Note: the PDK is modified. The flow below ran on ASAP7 with modified .lib files, in which the cells' delays, pin capacitances and power were randomly rescaled. The results are therefore not those of the original ASAP7. The other PDK files (.lef, .gds, wire RC) are unchanged.

==> src/rtl/program_load_sequencer.sv <==
// ---------------------------------------------------------------------------
// program_load_sequencer
//   Boot/run controller for the pipelined CPU core. Streams host bytes into
//   program memory over a valid/ready handshake while holding the CPU in
//   reset, then releases the CPU for a programmed number of cycles or lets
//   it free-run.
//
// Ports
//   clk, rst            clock (rising edge) / asynchronous active-low reset
//   load_req            start or restart a load (level, sampled each cycle)
//   load_len            bytes to load; 0 means 2^ADD_WIDTH
//   run_cycles          CPU run length after the load; 0 = free-run
//   byte_valid/_data    host byte stream
//   byte_ready          high while in LOAD (combinational)
//   pm_wr_en/addr/wdata program-memory byte write port (registered)
//   cpu_hold            1 = CPU held in reset
//   state               IDLE=0, LOAD=1, DRAIN=2, RUN=3
//   done                sticky flag: a timed run has completed
//   checksum            running byte sum of the current load
//
// Build option
//   LOADER_CHECKSUM_EN  when defined, checksum = sum mod 256 of the bytes
//                       accepted since LOAD entry; otherwise tied to 0.
// ---------------------------------------------------------------------------
module program_load_sequencer #(
    parameter int ADD_WIDTH  = 7,
    parameter int DATA_WIDTH = 8,
    parameter int RUN_WIDTH  = 8
) (
    input  logic                  clk,
    input  logic                  rst,
    input  logic                  load_req,
    input  logic [ADD_WIDTH-1:0]  load_len,
    input  logic [RUN_WIDTH-1:0]  run_cycles,
    input  logic                  byte_valid,
    input  logic [DATA_WIDTH-1:0] byte_data,
    output logic                  byte_ready,
    output logic                  pm_wr_en,
    output logic [ADD_WIDTH-1:0]  pm_addr,
    output logic [DATA_WIDTH-1:0] pm_wdata,
    output logic                  cpu_hold,
    output logic [1:0]            state,
    output logic                  done,
    output logic [7:0]            checksum
);

    // Remaining count needs one extra bit to represent a full 2^ADD_WIDTH load.
    localparam int CNT_W = ADD_WIDTH + 1;

    typedef enum logic [1:0] {
        S_IDLE  = 2'd0,
        S_LOAD  = 2'd1,
        S_DRAIN = 2'd2,
        S_RUN   = 2'd3
    } state_e;

    state_e                state_q,    state_d;
    logic [CNT_W-1:0]      remain_q,   remain_d;
    logic [ADD_WIDTH-1:0]  addr_q,     addr_d;
    logic [RUN_WIDTH-1:0]  run_cnt_q,  run_cnt_d;
    logic                  done_q,     done_d;
    logic                  cpu_hold_q, cpu_hold_d;
    logic                  pm_wr_en_q, pm_wr_en_d;
    logic [ADD_WIDTH-1:0]  pm_addr_q,  pm_addr_d;
    logic [DATA_WIDTH-1:0] pm_wdata_q, pm_wdata_d;
    logic                  load_entry;
    logic                  hs;

    assign byte_ready = (state_q == S_LOAD);
    assign hs         = byte_valid & byte_ready;

    // -----------------------------------------------------------------------
    // State register
    // -----------------------------------------------------------------------
    always_ff @(posedge clk or negedge rst) begin
        if (!rst) begin
            state_q    <= S_IDLE;
            remain_q   <= '0;
            addr_q     <= '0;
            run_cnt_q  <= '0;
            done_q     <= 1'b0;
            cpu_hold_q <= 1'b1;
            pm_wr_en_q <= 1'b0;
            pm_addr_q  <= '0;
            pm_wdata_q <= '0;
        end else begin
            state_q    <= state_d;
            remain_q   <= remain_d;
            addr_q     <= addr_d;
            run_cnt_q  <= run_cnt_d;
            done_q     <= done_d;
            cpu_hold_q <= cpu_hold_d;
            pm_wr_en_q <= pm_wr_en_d;
            pm_addr_q  <= pm_addr_d;
            pm_wdata_q <= pm_wdata_d;
        end
    end

    // -----------------------------------------------------------------------
    // Next-state logic
    // -----------------------------------------------------------------------
    always_comb begin
        state_d    = state_q;
        remain_d   = remain_q;
        addr_d     = addr_q;
        run_cnt_d  = run_cnt_q;
        done_d     = done_q;
        load_entry = 1'b0;

        case (state_q)
            S_IDLE: begin
                if (load_req) begin
                    state_d    = S_LOAD;
                    load_entry = 1'b1;
                end
            end
            S_LOAD: begin
                if (hs) begin
                    addr_d   = addr_q + ADD_WIDTH'(1);
                    remain_d = remain_q - CNT_W'(1);
                    if (remain_q == CNT_W'(1)) state_d = S_DRAIN;
                end
            end
            S_DRAIN: begin
                run_cnt_d = run_cycles;
                state_d   = S_RUN;
            end
            S_RUN: begin
                // Abort wins over expiry; a zero count never expires (free-run).
                if (load_req) begin
                    state_d    = S_LOAD;
                    load_entry = 1'b1;
                end else if (run_cnt_q == RUN_WIDTH'(1)) begin
                    state_d = S_IDLE;
                    done_d  = 1'b1;
                end else if (run_cnt_q != '0) begin
                    run_cnt_d = run_cnt_q - RUN_WIDTH'(1);
                end
            end
            default: state_d = S_IDLE;
        endcase

        if (load_entry) begin
            remain_d = (load_len == '0) ? {1'b1, {ADD_WIDTH{1'b0}}} : {1'b0, load_len};
            addr_d   = '0;
            done_d   = 1'b0;
        end
    end

    // -----------------------------------------------------------------------
    // Registered output logic
    // -----------------------------------------------------------------------
    always_comb begin
        pm_wr_en_d = hs;
        pm_addr_d  = hs ? addr_q    : pm_addr_q;
        pm_wdata_d = hs ? byte_data : pm_wdata_q;
        // Hold is derived from the next state so cpu_hold is low exactly
        // during the cycles the state register reads RUN.
        cpu_hold_d = (state_d != S_RUN);
    end

`ifdef LOADER_CHECKSUM_EN
    logic [7:0] checksum_q, checksum_d;

    always_comb begin
        checksum_d = checksum_q;
        if (load_entry)
            checksum_d = '0;
        else if (hs)
            checksum_d = checksum_q + 8'(byte_data);
    end

    always_ff @(posedge clk or negedge rst) begin
        if (!rst) checksum_q <= '0;
        else      checksum_q <= checksum_d;
    end

    assign checksum = checksum_q;
`else
    assign checksum = '0;
`endif

    assign state    = state_q;
    assign done     = done_q;
    assign cpu_hold = cpu_hold_q;
    assign pm_wr_en = pm_wr_en_q;
    assign pm_addr  = pm_addr_q;
    assign pm_wdata = pm_wdata_q;

endmodule

==> config.mk <==
export PLATFORM = asap7
export DESIGN_NAME = program_load_sequencer
export DESIGN_NICKNAME = d
export VERILOG_FILES = /design/src/rtl/program_load_sequencer.sv
export SDC_FILE = /design/constraint.sdc
export NUM_CORES = 1
export LEC_CHECK = 0
export BUFFER_PORTS_ARGS = -buffer_cell BUFx2_ASAP7_75t_R
export CAP_MARGIN = 15
export CORE_MARGIN = 1.2
export CORE_UTILIZATION = 51
export CORNER = TC
export CTS_BUF_LIST = BUFx4_ASAP7_75t_R
export CTS_CLUSTER_DIAMETER = 40
export DETAILED_ROUTE_END_ITERATION = 6
export GPL_ROUTABILITY_DRIVEN = 1
export MAX_ROUTING_LAYER = M5
export PLACE_DENSITY_LB_ADDON = 0.15
export RECOVER_POWER = 50
export SYNTH_ARGS = -nofsm -noshare
export SYNTH_HDL_FRONTEND = slang
export SYNTH_SLANG_ARGS = --single-unit
export TC_NLDM_LIB_FILES = /design/modified/asap7sc7p5t_AO_RVT_TT_nldm_211120.lib /design/modified/asap7sc7p5t_INVBUF_RVT_TT_nldm_220122.lib /design/modified/asap7sc7p5t_OA_RVT_TT_nldm_211120.lib /design/modified/asap7sc7p5t_SIMPLE_RVT_TT_nldm_211120.lib /design/modified/asap7sc7p5t_SEQ_RVT_TT_nldm_220123.lib
==> constraint.sdc <==
# times in ps, capacitances in fF
create_clock -name clk -period 190 [get_ports clk]
set_input_delay 38 -clock clk [delete_from_list [all_inputs] [get_ports clk]]
set_output_delay 38 -clock clk [all_outputs]
set_load 1 [all_outputs]
==> asap7_excerpts/config.mk <==
# From asap7/config.mk (excerpt)
# The design's config.mk overrides what is set with ?=.
export DONT_USE_CELLS          = *x1p*_ASAP7* *xp*_ASAP7*
export DONT_USE_CELLS          += SDF* ICG*
export MIN_ROUTING_LAYER       ?= M2
export MIN_CLK_ROUTING_LAYER   ?= M4
export MAX_ROUTING_LAYER       ?= M7
==> asap7_excerpts/tech.lef <==
# From asap7/lef/asap7_tech_1x_201209.lef (excerpt)
LAYER M2
  TYPE ROUTING ;
  DIRECTION HORIZONTAL ;
  WIDTH 0.018 ;
  PITCH 0.045 0.036 ;
END M2
LAYER M3
  TYPE ROUTING ;
  DIRECTION VERTICAL ;
  PITCH 0.036 ;
  WIDTH 0.018 ;
END M3
LAYER M4
  TYPE ROUTING ;
  DIRECTION HORIZONTAL ;
  PITCH 0.048 ;
  WIDTH 0.024 ;
END M4
LAYER M5
  TYPE ROUTING ;
  DIRECTION VERTICAL ;
  PITCH 0.048 ;
  WIDTH 0.024 ;
END M5
LAYER M6
  TYPE ROUTING ;
  DIRECTION HORIZONTAL ;
  PITCH 0.064 ;
  WIDTH 0.032 ;
END M6
LAYER M7
  TYPE ROUTING ;
  DIRECTION VERTICAL ;
  PITCH 0.064 ;
  WIDTH 0.032 ;
  TYPE ROUTING ;
  DIRECTION VERTICAL ;
END M7
# From asap7/lef/asap7sc7p5t_28_R_1x_220121a.lef (excerpt)
SITE asap7sc7p5t
  CLASS CORE ;
  SIZE 0.054 BY 0.270 ;
END asap7sc7p5t
==> asap7_excerpts/setRC.tcl <==
# From asap7/setRC.tcl (excerpt)
# kohm/um and fF/um, for estimates until the routed wires are extracted.
set_layer_rc -layer M2 -resistance 4.62311E-02 -capacitance 1.84542E-01
set_layer_rc -layer M3 -resistance 3.63251E-02 -capacitance 1.53955E-01
set_layer_rc -layer M4 -resistance 2.03083E-02 -capacitance 1.89434E-01
set_layer_rc -layer M5 -resistance 1.93005E-02 -capacitance 1.71593E-01
set_layer_rc -layer M6 -resistance 1.18619E-02 -capacitance 1.76146E-01
set_layer_rc -layer M7 -resistance 1.25311E-02 -capacitance 1.47030E-01
set_wire_rc -signal -resistance 3.23151E-02 -capacitance 1.73323E-01
set_wire_rc -clock -resistance 5.13971E-02 -capacitance 1.44549E-01
==> asap7_excerpts/modified/cells.lib <==
/* modified .lib (not the original values) */
/* Excerpt of the modified library that the flow read. It holds, for a selection of cell families,
   the type with the most total area after synthesis (run 1). Some cells of the worst setup path
   after layout (run 1) are included. Some of that path's arcs have their delay table, with only the
   index points near the path's slews and loads. Of an arc's conditions, only those that set its
   delay on the path are kept. The other tables are samples, cut to their first index points. Units
   and nominal conditions, the same in each file, are given once. Everything else is left out. */
/* /design/modified/asap7sc7p5t_AO_RVT_TT_nldm_211120.lib (modified) */
library (asap7sc7p5t_AO_RVT_TT_nldm_211120) {
  delay_model : table_lookup;
  capacitive_load_unit (1,ff);
  leakage_power_unit : "1pW";
  time_unit : "1ps";
  voltage_unit : "1V";
  nom_voltage : 0.7;
  lu_table_template (delay_template_7x7_x1) {
    variable_1 : input_net_transition;
    variable_2 : total_output_net_capacitance;
  }
  power_lut_template (power_template_7x7_x1) {
    variable_1 : input_transition_time;
    variable_2 : total_output_net_capacitance;
  }
  cell (AO21x1_ASAP7_75t_R) {
    area : 0.08748;
    leakage_power () {
      value : 55.8132;
    }
    pin (Y) {
      direction : output;
      function : "(A1 * A2) + (B)";
      timing () {
        related_pin : "A1";
        timing_sense : positive_unate;
        timing_type : combinational;
        cell_rise (delay_template_7x7_x1) {
          index_1 ("5, 10, 20");
          index_2 ("0.72, 1.44");
          values ( \
            "10.602, 12.6828", \
            "11.3064, 13.3863", \
            "12.6004, 14.6825" \
          );
        }
      }
      internal_power () {
        related_pin : "B";
        when : "(!A1 * !A2)";
        rise_power (power_template_7x7_x1) {
          index_1 ("5, 10");
          index_2 ("0.72, 1.44, 2.88");
          values ( \
            "0.0646861, 0.0672806, 0.0694048", \
            "0.0620237, 0.0644717, 0.0666739" \
          );
        }
      }
    }
    pin (A1) {
      direction : input;
      capacitance : 0.45594;
    }
    pin (A2) {
      direction : input;
      capacitance : 0.467416;
    }
    pin (B) {
      direction : input;
      capacitance : 0.468004;
    }
  }
}
/* /design/modified/asap7sc7p5t_INVBUF_RVT_TT_nldm_220122.lib (modified) */
library (asap7sc7p5t_INVBUF_RVT_TT_nldm_211120) {
  lu_table_template (delay_template_7x7_x1) {
    variable_1 : input_net_transition;
    variable_2 : total_output_net_capacitance;
  }
  cell (BUFx2_ASAP7_75t_R) {
    area : 0.0729;
    leakage_power () {
      value : 60.0274;
    }
    pin (Y) {
      direction : output;
      function : "A";
    }
    pin (A) {
      direction : input;
      capacitance : 0.464823;
    }
  }
  cell (BUFx3_ASAP7_75t_R) {
    area : 0.08748;
    pin (Y) {
      direction : output;
      function : "A";
      timing () {
        related_pin : "A";
        timing_sense : positive_unate;
        timing_type : combinational;
        cell_fall (delay_template_7x7_x1) {
          index_1 ("10, 20");
          index_2 ("1.44, 2.88, 5.76");
          values ( \
            "9.89977, 11.1059, 13.1347", \
            "11.8922, 13.0877, 15.1053" \
          );
        }
      }
    }
    pin (A) {
      direction : input;
      capacitance : 0.547743;
    }
  }
  cell (INVx1_ASAP7_75t_R) {
    area : 0.04374;
    leakage_power () {
      value : 27.1142;
    }
    pin (Y) {
      direction : output;
      function : "!A";
    }
    pin (A) {
      direction : input;
      capacitance : 0.539337;
    }
  }
  cell (INVx3_ASAP7_75t_R) {
    area : 0.0729;
    pin (Y) {
      direction : output;
      function : "!A";
      timing () {
        related_pin : "A";
        timing_sense : negative_unate;
        timing_type : combinational;
        cell_fall (delay_template_7x7_x1) {
          index_1 ("10, 20, 40");
          index_2 ("1.44, 2.88");
          values ( \
            "5.1445, 6.6765", \
            "6.70886, 8.79024", \
            "8.72128, 11.6177" \
          );
        }
      }
    }
    pin (A) {
      direction : input;
      capacitance : 1.53717;
    }
  }
}
/* /design/modified/asap7sc7p5t_OA_RVT_TT_nldm_211120.lib (modified) */
library (asap7sc7p5t_OA_RVT_TT_nldm_211120) {
  lu_table_template (delay_template_7x7_x1) {
    variable_1 : input_net_transition;
    variable_2 : total_output_net_capacitance;
  }
  cell (OA21x2_ASAP7_75t_R) {
    area : 0.10206;
    leakage_power () {
      value : 85.3546;
    }
    pin (Y) {
      direction : output;
      function : "(A1 * B) + (A2 * B)";
      timing () {
        related_pin : "A1";
        timing_sense : positive_unate;
        timing_type : combinational;
        cell_rise (delay_template_7x7_x1) {
          index_1 ("5, 10");
          index_2 ("1.44, 2.88, 5.76");
          values ( \
            "18.9314, 22.2414, 27.9865", \
            "20.2964, 23.6042, 29.3422" \
          );
        }
      }
    }
    pin (A1) {
      direction : input;
      capacitance : 0.565778;
    }
    pin (A2) {
      direction : input;
      capacitance : 0.596589;
    }
    pin (B) {
      direction : input;
      capacitance : 0.584107;
    }
  }
}
/* /design/modified/asap7sc7p5t_SIMPLE_RVT_TT_nldm_211120.lib (modified) */
library (asap7sc7p5t_SIMPLE_RVT_TT_nldm_211120) {
  lu_table_template (delay_template_7x7_x1) {
    variable_1 : input_net_transition;
    variable_2 : total_output_net_capacitance;
  }
  power_lut_template (power_template_7x7_x1) {
    variable_1 : input_transition_time;
    variable_2 : total_output_net_capacitance;
  }
  cell (AND2x2_ASAP7_75t_R) {
    area : 0.08748;
    leakage_power () {
      value : 77.8887;
    }
    pin (Y) {
      direction : output;
      function : "(A * B)";
      timing () {
        related_pin : "B";
        timing_sense : positive_unate;
        timing_type : combinational;
        cell_rise (delay_template_7x7_x1) {
          index_1 ("5, 10");
          index_2 ("1.44, 2.88, 5.76");
          values ( \
            "15.1222, 17.9398, 22.8482", \
            "16.4128, 19.225, 24.116" \
          );
        }
      }
      internal_power () {
        related_pin : "B";
        rise_power (power_template_7x7_x1) {
          index_1 ("5, 10, 20");
          index_2 ("1.44, 2.88, 5.76");
          values ( \
            "0.182101, 0.190345, 0.198787", \
            "0.178584, 0.186737, 0.195372", \
            "0.172248, 0.17698, 0.184511" \
          );
        }
      }
    }
    pin (A) {
      direction : input;
      capacitance : 0.338328;
    }
    pin (B) {
      direction : input;
      capacitance : 0.368425;
    }
  }
  cell (NAND2x1_ASAP7_75t_R) {
    area : 0.08748;
    leakage_power () {
      value : 62.0401;
    }
    pin (Y) {
      direction : output;
      function : "(!A) + (!B)";
      timing () {
        related_pin : "A";
        timing_sense : negative_unate;
        timing_type : combinational;
        cell_rise (delay_template_7x7_x1) {
          index_1 ("5, 10, 20");
          index_2 ("0.72, 1.44");
          values ( \
            "8.30168, 10.673", \
            "9.674, 12.1232", \
            "12.6006, 15.0036" \
          );
        }
      }
    }
    pin (A) {
      direction : input;
      capacitance : 0.722834;
    }
    pin (B) {
      direction : input;
      capacitance : 0.722942;
    }
  }
  cell (NOR2x1_ASAP7_75t_R) {
    area : 0.08748;
    leakage_power () {
      value : 50.0583;
    }
    pin (Y) {
      direction : output;
      function : "(!A * !B)";
      timing () {
        related_pin : "A";
        timing_sense : negative_unate;
        timing_type : combinational;
        cell_rise (delay_template_7x7_x1) {
          index_1 ("5, 10, 20");
          index_2 ("0.72, 1.44");
          values ( \
            "4.93795, 6.43068", \
            "5.73794, 7.24246", \
            "7.00809, 8.68223" \
          );
        }
      }
    }
    pin (A) {
      direction : input;
      capacitance : 1.08147;
    }
    pin (B) {
      direction : input;
      capacitance : 1.09855;
    }
  }
  cell (OR2x2_ASAP7_75t_R) {
    area : 0.08748;
    leakage_power () {
      value : 72.0893;
    }
    pin (Y) {
      direction : output;
      function : "(A) + (B)";
    }
    pin (A) {
      direction : input;
      capacitance : 0.440844;
    }
    pin (B) {
      direction : input;
      capacitance : 0.453065;
    }
  }
  cell (OR5x1_ASAP7_75t_R) {
    area : 0.11664;
    pin (Y) {
      direction : output;
      function : "(A) + (B) + (C) + (D) + (E)";
      timing () {
        related_pin : "A";
        timing_sense : positive_unate;
        timing_type : combinational;
        cell_fall (delay_template_7x7_x1) {
          index_1 ("5, 10");
          index_2 ("0.72, 1.44");
          values ( \
            "30.5499, 34.323", \
            "31.204, 34.9695" \
          );
        }
      }
    }
    pin (A) {
      direction : input;
      capacitance : 0.449495;
    }
    pin (B) {
      direction : input;
      capacitance : 0.40861;
    }
    pin (C) {
      direction : input;
      capacitance : 0.407165;
    }
    pin (D) {
      direction : input;
      capacitance : 0.407713;
    }
    pin (E) {
      direction : input;
      capacitance : 0.440171;
    }
  }
  cell (TIEHIx1_ASAP7_75t_R) {
    area : 0.04374;
    leakage_power () {
      value : 0.324428;
    }
    pin (H) {
      direction : output;
      function : "1";
    }
  }
  cell (XOR2x2_ASAP7_75t_R) {
    area : 0.16038;
    leakage_power () {
      value : 122.04;
    }
    pin (Y) {
      direction : output;
      function : "(A * !B) + (!A * B)";
      timing () {
        related_pin : "A";
        timing_sense : negative_unate;
        timing_type : combinational;
        when : "B";
        cell_rise (delay_template_7x7_x1) {
          index_1 ("10, 20");
          index_2 ("1.44, 2.88");
          values ( \
            "29.7423, 33.0906", \
            "32.6076, 35.9202" \
          );
        }
      }
    }
    pin (A) {
      direction : input;
      capacitance : 0.930045;
    }
    pin (B) {
      direction : input;
      capacitance : 0.981751;
    }
  }
}
/* /design/modified/asap7sc7p5t_SEQ_RVT_TT_nldm_220123.lib (modified) */
library (asap7sc7p5t_SEQ_RVT_TT_nldm_220123) {
  lu_table_template (delay_template_7x7) {
    variable_1 : input_net_transition;
    variable_2 : total_output_net_capacitance;
  }
  power_lut_template (passive_power_template_7x1) {
    variable_1 : input_transition_time;
  }
  cell (DFFASRHQNx1_ASAP7_75t_R) {
    area : 0.37908;
    leakage_power () {
      value : 124.079;
    }
    pin (QN) {
      direction : output;
      function : "IQN";
      timing () {
        related_pin : "CLK";
        timing_sense : non_unate;
        timing_type : rising_edge;
        cell_rise (delay_template_7x7) {
          index_1 ("10, 20");
          index_2 ("1.44, 2.88");
          values ( \
            "47.7204, 54.7189", \
            "50.486, 57.477" \
          );
        }
      }
    }
    pin (CLK) {
      direction : input;
      capacitance : 0.370319;
      internal_power () {
        when : "(!D * !RESETN * !SETN * !QN)";
        rise_power (passive_power_template_7x1) {
          index_1 ("5, 10");
          values ( \
            "0.178899, 0.176952" \
          );
        }
      }
    }
    pin (D) {
      direction : input;
      capacitance : 0.449343;
    }
    pin (RESETN) {
      direction : input;
      capacitance : 0.591832;
    }
    pin (SETN) {
      direction : input;
      capacitance : 0.86356;
    }
    ff (IQN,IQNN) {
      clear : "!SETN";
      clocked_on : "CLK";
      next_state : "!D";
      preset : "!RESETN";
    }
  }
}
Results with the modified .lib:
# After elaboration in Yosys (flattened, before gate mapping)
# Index checks and enable logic that the tools add are counted.
# Widths: inputs -> output; s select.
# totals
inputBits	27
ramBits	0
elab_cells	58
memories	0
rom_bits	0
register_bits	43
latchBits	0
# op_classes
muxes	23
reduce_logical	12
bitwise_logic	1
n_eq_ne	10
magnitude_cmp	0
multipliers	0
shift	0
div_mod_pow	0
n_addsub	3
# ops
cell	n
$mux 8	7
$mux 7	3
$eq 8x1->1 const B	2
$pmux 8 s2	1
$sub 8x1->8 const B	2
$mux 2	5
$reduce_bool 2->1	5
$ne 2x2->1 const B	4
$pmux 2 s4	1
$reduce_bool 8->1	1
$add 7x1->7 const B	1
$logic_not 7->1	1
$mux 1	6
$eq 2x2->1 const B	2
$reduce_and 4->1	1
$reduce_and 3->1	1
$eq 2x1->1 const B	1
$logic_not 2->1	1
$ne 2x1->1 const B	1
$reduce_and 2->1	1
$reduce_or 2->1	1
$and 1x1->1	1

# Logic depth before layout (Yosys ltp)
# Gate-level depths: netlist (run 1).
# logic_depth
depth_word	5
ltp_mapped	7

# Worst setup path before layout (run 1)
# Ideal clock, no wire load.
# synth_path
path_kind	reg2reg
start	register state_q[1], in the netlist state[1]
end	register addr_q[5]
stages_incl_launch_ff	6
required_ps	175.0
synth_period_minus_slack_ps	211.9
setup_slack_ps	-21.9
path_buffers	0
setup_ps	15.0
t_arrival_ps	196.8
path_cell_list	DFFASRHQNx1 INVx3 OR5x1 OR4x1 XOR2x2 AND2x2
# synth_between
elab_chain_len	5
elab_cells_between_ends	10
cone_classes	2 x eq/ne; 2 x mux; 1 x bitwise; 5 x reduce/logical
# synth_rtl
element	line_no	text
start: declaration	57	state_e state_q, state_d;
start signal: assignment	87	state_q <= state_d;
$eq 2x2->1 / $logic_not 2->1 (equally long branches)	110	case (state_q)
$reduce_or 2->1 (no line)	n/a	
$mux 1	n/a	
$reduce_bool 2->1 (no line)	n/a	
$reduce_and 2->1 (no line)	n/a	
end signal: assignment	89	addr_q <= addr_d;
end: declaration	59	logic [ADD_WIDTH-1:0] addr_q, addr_d;
# Parallel ways exist; a longest one is shown, timed or not.
# A chain may end at the register's enable or synchronous reset.

# Final worst setup path (run 1)
# Ends and elaborated chain as after synthesis.

# Cells and area after synthesis (run 1), for the excerpt's cell types
# synth_cells_by_type
lib_cell	n	area_um2
DFFASRHQNx1	43	16.300
AO21x1	27	2.362
AND2x2	20	1.750
BUFx2	22	1.604
OA21x2	14	1.429
INVx1	30	1.312
NAND2x1	12	1.050
XOR2x2	4	0.642
OR2x2	5	0.437
NOR2x1	3	0.262
OR5x1	1	0.117
BUFx3	1	0.087
INVx3	1	0.073
TIEHIx1	1	0.044
types not in the excerpt (16)	60	6.751
all cells	244	34.219

# Worst setup path after layout (run 1), arc by arc
# Loads are pin plus wire capacitance. Wire resistance can move a delay away from a plain table lookup.
# layout_path_start
path_kind	reg2reg
launch_clk_at_ps	28.6
# layout_path_arcs
lib_cell	arc	edge_in_out	wire_delay_in_ps	in_slew_ps	fanout	load_fF	arc_delay_ps
DFFASRHQNx1	CLK to QN	rise to rise	0.0	12.3	2	2.28	52.4
INVx3	A to Y	rise to fall	0.1	28.2	2	1.21	7.1
OR5x1	A to Y	fall to fall	0.1	7.4	1	0.61	30.3
BUFx3	A to Y	fall to fall	0.0	12.5	4	2.24	11.0
OR4x1	B to Y	fall to fall	0.2	5.5	2	1.60	32.5
XOR2x2	A to Y	fall to rise	0.1	17.1	1	0.40	29.4
AND2x2	B to Y	rise to rise	0.0	7.7	1	0.49	14.0
# layout_path_end
t_arrival_ps	205.8
required_ps	204.7
setup_slack_ps	-1.1

Results with the modified .lib:
==> results of run 1 <==
cell families after synthesis:
kind of cell / after synthesis
buf+inv: 54
simple gates: 68
other cells: 2
compound gates: 70
xor+xnor: 7
flops: 43
layout make-up:
class | instances | area [um^2] | share of cell area, %
timing repair buffer | 69 | 5.41 | 12.7
sequential | 43 | 16.3 | 38.3
tie | 51 | 2.23 | 5.25
clock buffer | 6 | 0.612 | 1.44
multi-input combinational | 145 | 14.8 | 34.7
tap | 58 | 1.69 | 3.98
inverter | 31 | 1.39 | 3.26
clock inverter | 2 | 0.146 | 0.343
flip-flops by register name, indices dropped and copies added, names as in the netlist:
| signal | flops |
|---|---|
| pm_addr | 7 |
| run_cnt_q | 8 |
| pm_wdata | 8 |
| pm_wr_en | 1 |
| addr_q | 7 |
| done | 1 |
| remain_q | 8 |
| state | 2 |
| cpu_hold | 1 |
Yosys cell counts:
| library cell | instances | share of area [%] |
|---|---|---|
| DFFASRHQNx1 | 43 | 48 |
| INVx1 | 30 | 3.8 |
| AO21x1 | 27 | 6.9 |
| BUFx2 | 22 | 4.7 |
| AND2x2 | 20 | 5.1 |
| OA21x2 | 14 | 4.2 |
| NAND2x1 | 12 | 3.1 |
| AND3x1 | 11 | 2.8 |
| OAI21x1 | 9 | 3.1 |
| AND4x1 | 7 | 2.1 |
| AO22x1 | 7 | 2.7 |
| AOI21x1 | 6 | 2.0 |
| OR2x2 | 5 | 1.3 |
| OR3x1 | 4 | 1.0 |
| XOR2x2 | 4 | 1.9 |
| NOR2x1 | 3 | 0.77 |
| XNOR2x2 | 3 | 1.4 |
| AND5x1 | 2 | 0.68 |
| AO32x1 | 2 | 0.68 |
| AOI22x1 | 2 | 0.85 |
| OR4x1 | 2 | 0.60 |
| AO221x1 | 1 | 0.43 |
| BUFx3 | 1 | 0.26 |
| INVx3 | 1 | 0.21 |
| NOR3x1 | 1 | 0.47 |
| OA211x2 | 1 | 0.34 |
| OAI22x1 | 1 | 0.43 |
| OR5x1 | 1 | 0.34 |
| TIEHIx1 | 1 | 0.13 |
| TIELOx1 | 1 | 0.13 |
report_power, final:
part	internal, mW	leakage [nW]	switching (mW)
combinational	0.282	10.1	0.241
sequential	0.294	3.26	0.0720
clock	0.0533	0.396	0.0733
metrics by stage:
stage          worst slack, ps  total power [mW]  util, %  std cells
6_report                 -1.08              1.02     67.1        405
5_1_grt                  -5.25              1.07     67.1        405
4_1_cts                  -2.45              1.02     66.9        404
3_5_place_dp             -3.15             0.890     65.7        396
3_3_place_gp             -2.46             0.882     65.7        396
2_1_floorplan            -18.0             0.754        -        293
worst min path at each step:
stage	from	endpoint	slack, ps	cells past startpoint
2_1_floorplan	rst	cpu_hold	16	0
3_3_place_gp	remain_q[7]	remain_q[7]	50	1
3_5_place_dp	remain_q[7]	remain_q[7]	50	1
4_1_cts	rst	run_cnt_q[5]	19	1
5_1_grt	rst	run_cnt_q[5]	20	1
6_report	rst	run_cnt_q[5]	16	1
routing by layer:
metal | global-route usage (%) | vias to the layer above | part of all wire (%)
M3 | 13.4 | 147 | 46
M6 | - | 0 | 0
M2 | 15.4 | 1285 | 38
M1 | - | 958 | -
M7 | - | - | 0
M4 | 2.31 | 35 | 9.7
M5 | 2.81 | 0 | 5.7
worst max-delay path, delay by kind of cell, from the launching register on:
family,cells,cell delay [ps]
xor gates and xnor gates,1,29
buffers and inverters,2,18
DFF,1,52
and+or+nand+nor,3,77
timing repair:
| item | in CTS | in global routing |
|---|---|---|
| setup buffers | 0 | 1 |
| endpoints found under the setup margin | 1 | 2 |
| pin swaps | 0 | 0 |
==> out/qor.yml, run 1 <==
drt_iter0_markers: 58
placed_area_um2: 41.7
root_buffer: "BUFx4"
start_util_pct: 54.0
ys_types: 30
maxSlewViolCount: 0
irDropWorstVdd_mv: 5.01
synth_comb_area_leader: "compound AO/OA/AOI/OAI gates"
diodes: 0
rsz0062_at_grt: "yes"
insertion_delay_ps: 29
wl_um: 609
fin_skew_ps: 2.34
finalHoldViolCount: 0
setup_tns_ps: -1.08
r2r_end: "addr_q[5]"
max_stage_delay_ps: 52
place.gp.congestion: 0.553
status: "complete, but fails checks"
grt_usage_pct: 9.00
holdWs_ps: 15.7
cts_resized: 0
max_cap_violations: 0
final_common_cell: "BUFx2"
drc: 0
critPathLaunch: "state[1]"
die_y_um: 10.6
area_delta_synth_final_pct: 24.3
dr_wl_m3_um: 282
worst_pin_slew_ps: 93.0
die_area_um2: 112
ys_ff_latch: 43
cp_cell_sequence: "INVx3 > OR5x1 > BUFx3 > OR4x1 > XOR2x2 > AND2x2"
routed-via-count: 2425
p_per_area_mw_per_mm2: 23900
path_class: "reg2reg"
wl_m4_um: 59
clkTransAtPathRegs_ps: 12
ioPinCount: 56
rrSetupSlack_ps: -1
final.fill_count: 379
yosys.area_share.simple_pct: 18.2
port_buffers: 47
most-common-layout-cells: "BUFx2, DFFASRHQNx1, TIEHIx1, INVx1, AO21x1"
grt_overflow: 0
syn-instance-count: 244
final_nets: 373
drtPass1Iterations: 3
fin_crit_sh_pct: 101
cts_tree: "done"
dieWidth_um: 10.6
htree_levels: 2
critPathCapture: "addr_q[5]"
wl_per_cell_um: 1.50
fin_crit_ps: 191
setup_ws_ps: -1.08
fp-row-count: 29
avgViaCountPerCell: 5.99
synth_area_um2: 34.2
start_kind: "register"
design_area_um2: 42.5
crit_slowest_cell: "DFFASRHQNx1"
seq_area_frac_synth_pct: 47.6
dpl.hpwl_um: 477
cts_hold_buf: 0
rr_worst_depth: 6
synthXorXnorAreaFrac_pct: 3.28
hp-class: "in2async"
grt_pass1_vias: 2355
rr_startpoint: "state[1]"
arrival_ps: 206
numCtsBuffers: 5
grt_pass1_wl_um: 1020
avgSynthCellArea_um2: 0.140
critPathCaptureType: "register"
crit_fanout: 4
yosys_warnings: 1
core-area_um2: 63.4
synth_compound_area_share_pct: 21.6
slew_headroom_pct: 70.9
final-setup-viol-count: 1
violations: "negative setup slack"
grt_max_degree: 44
synth_adder_area_share_pct: 0
required_ps: 205
wl_m2_um: 232
timing.fmax_mhz: 5230
leakage_nw: 13.8
drive_gt1_share_pct: 36.0
clock_sinks: 43
cts_buffer_depth: 2
antenna_left: 0
No activity file was read; power rests on OpenSTA's default activity.
==> run 2: changes to the inputs <==
SKIP_CTS_REPAIR_TIMING = 1   (was not set)
Results with the modified .lib:
==> out/qor.yml, run 2 (synthesis results as in run 1) <==
p_sw_share_pct: 38.1  # unchanged
grt_overflow: 0  # unchanged
die_area_um2: 112  # unchanged
combinationalPowerShare_pct: 51.5  # about the same
insertion_delay_ps: 29  # about the same
most-common-layout-cells: "BUFx2, DFFASRHQNx1, TIEHIx1, INVx1, AO21x1"  # unchanged
rsz0062_at_grt: "yes"  # unchanged
core-area_um2: 63.4  # unchanged
cts_buffer_depth: 2  # unchanged
crit_fanout: 4  # unchanged
timing.fmax_mhz: 5230  # unchanged
path_class: "reg2reg"  # unchanged
leakage_nw: 13.8  # unchanged
die_y_um: 10.6  # unchanged
fin_cells: 405  # unchanged
status: "complete, but fails checks"  # unchanged
maxSlewViolCount: 0  # unchanged
critPathCaptureType: "register"  # unchanged
p_seq_share_pct: 36.0  # about the same
final-setup-viol-count: 1  # unchanged
port_buffers: 47  # unchanged
fp-row-count: 29  # unchanged
routed-via-count: 2425  # unchanged
clock_sinks: 43  # unchanged
wl_per_cell_um: 1.50  # unchanged
p_int_uw: 629  # unchanged
start_kind: "register"  # unchanged
antenna_left: 0  # unchanged
worst_pin_slew_ps: 93.0  # unchanged
slew_headroom_pct: 70.9  # unchanged
final.fill_count: 379  # unchanged
cts_tree: "done"  # unchanged
htree_levels: 2  # unchanged
diodes: 0  # unchanged
drtPass1Iterations: 3  # unchanged
arrival_ps: 206  # about the same
grt_max_degree: 44  # unchanged
grt_pass1_vias: 2357  # was 2355
violations: "negative setup slack"  # unchanged
place.gp.congestion: 0.553  # unchanged
fin_crit_sh_pct: 101  # unchanged
p_sw_uw: 387  # unchanged
start_util_pct: 54.0  # unchanged
area_delta_synth_final_pct: 24.3  # unchanged
dieWidth_um: 10.6  # unchanged
final_common_cell: "BUFx2"  # unchanged
p_per_area_mw_per_mm2: 23900  # unchanged
final_nets: 373  # unchanged
ioPinCount: 56  # unchanged
drc: 0  # unchanged
drive_gt1_share_pct: 36.0  # unchanged
setup_ws_ps: -1.08  # unchanged
grt_pass1_wl_um: 1020  # unchanged
fin_util_pct: 67.1  # unchanged
grt_usage_pct: 9.00  # unchanged
dp_slack_ps: -3.15  # unchanged
hp-class: "in2async"  # unchanged
avgViaCountPerCell: 5.99  # unchanged
fin_crit_ps: 191  # unchanged
dpl.hpwl_um: 477  # unchanged
drt_iter0_markers: 58  # unchanged
numCtsBuffers: 5  # unchanged
dpl.cell_count: 396  # unchanged
wl_um: 609  # unchanged
clkPwrFrac_pct: 12.5  # about the same
required_ps: 205  # about the same
clkTransAtPathRegs_ps: 12  # about the same
root_buffer: "BUFx4"  # unchanged
max_cap_violations: 0  # unchanged
irDropWorstVdd_mv: 5.01  # unchanged
fin_skew_ps: 2.34  # unchanged
finalHoldViolCount: 0  # unchanged
run 2: cell counts in the layout (fill, tap and decap cells not counted):
Identical to the previous run, type by type.
run 2: final timing paths:
check                                   start      endpoint  slack [ps]  depth (start not counted)
worst min register to register    pm_wdata[2]   pm_wdata[2]          50                          2
max in group asynchronous                 rst      cpu_hold         137                          1
min in group clk                run_cycles[0]  run_cnt_q[0]          21                          3
worst max-delay path                 state[1]     addr_q[5]          -1                          6
worst min-delay path                      rst  run_cnt_q[5]          16                          1
worst max register to register       state[1]     addr_q[5]          -1                          6
run 2: final cells by class:
class	count	area [um^2]	share of cell area [%]
sequential	43	16.3	38.3
clock inverter	2	0.146	0.343
tap	58	1.69	3.98
multi-input combinational	145	14.8	34.7
tie	51	2.23	5.25
inverter	31	1.39	3.26
clock buffer	6	0.612	1.44
timing repair buffer	69	5.41	12.7
run 2: per-stage QoR:
stage | setup TNS, ps | power, mW | hold slack, ps | instance area [um^2]
2_1_floorplan | -30.2 | 0.754 | 16.1 | 36.4
3_3_place_gp | -2.46 | 0.882 | 49.7 | 41.7
3_5_place_dp | -3.15 | 0.890 | 49.5 | 41.7
4_1_cts | -2.45 | 1.02 | 19.0 | 42.4
5_1_grt | -7.13 | 1.07 | 19.6 | 42.5
6_report | -1.08 | 1.02 | 15.7 | 42.5
run 2: power by group through the flow:
stage	Clock (mW)	Sequential, mW	Combinational (mW)
after floorplan	0	0.370	0.384
after global placement	0	0.366	0.516
after detailed placement	0	0.369	0.521
after CTS	0.129	0.366	0.524
after global routing	0.135	0.374	0.559
final	0.127	0.366	0.523
run 2: worst max-delay path, stage by stage (launching register included):
cell and delay, ps:
DFFASRHQNx1 52, INVx3 7, OR5x1 30, BUFx3 11, OR4x1 33, XOR2x2 29, AND2x2 14
run 2: metal layers:
metal  vias to the layer above  routed length [um]  global-route usage (%)
M7                           -                   0                       -
M6                           0                   0                       -
M5                           0                  35                    2.81
M4                          35                  59                    2.31
M3                         147                 282                    13.4
M2                        1285                 232                    15.4
M1                         958                   -                       -
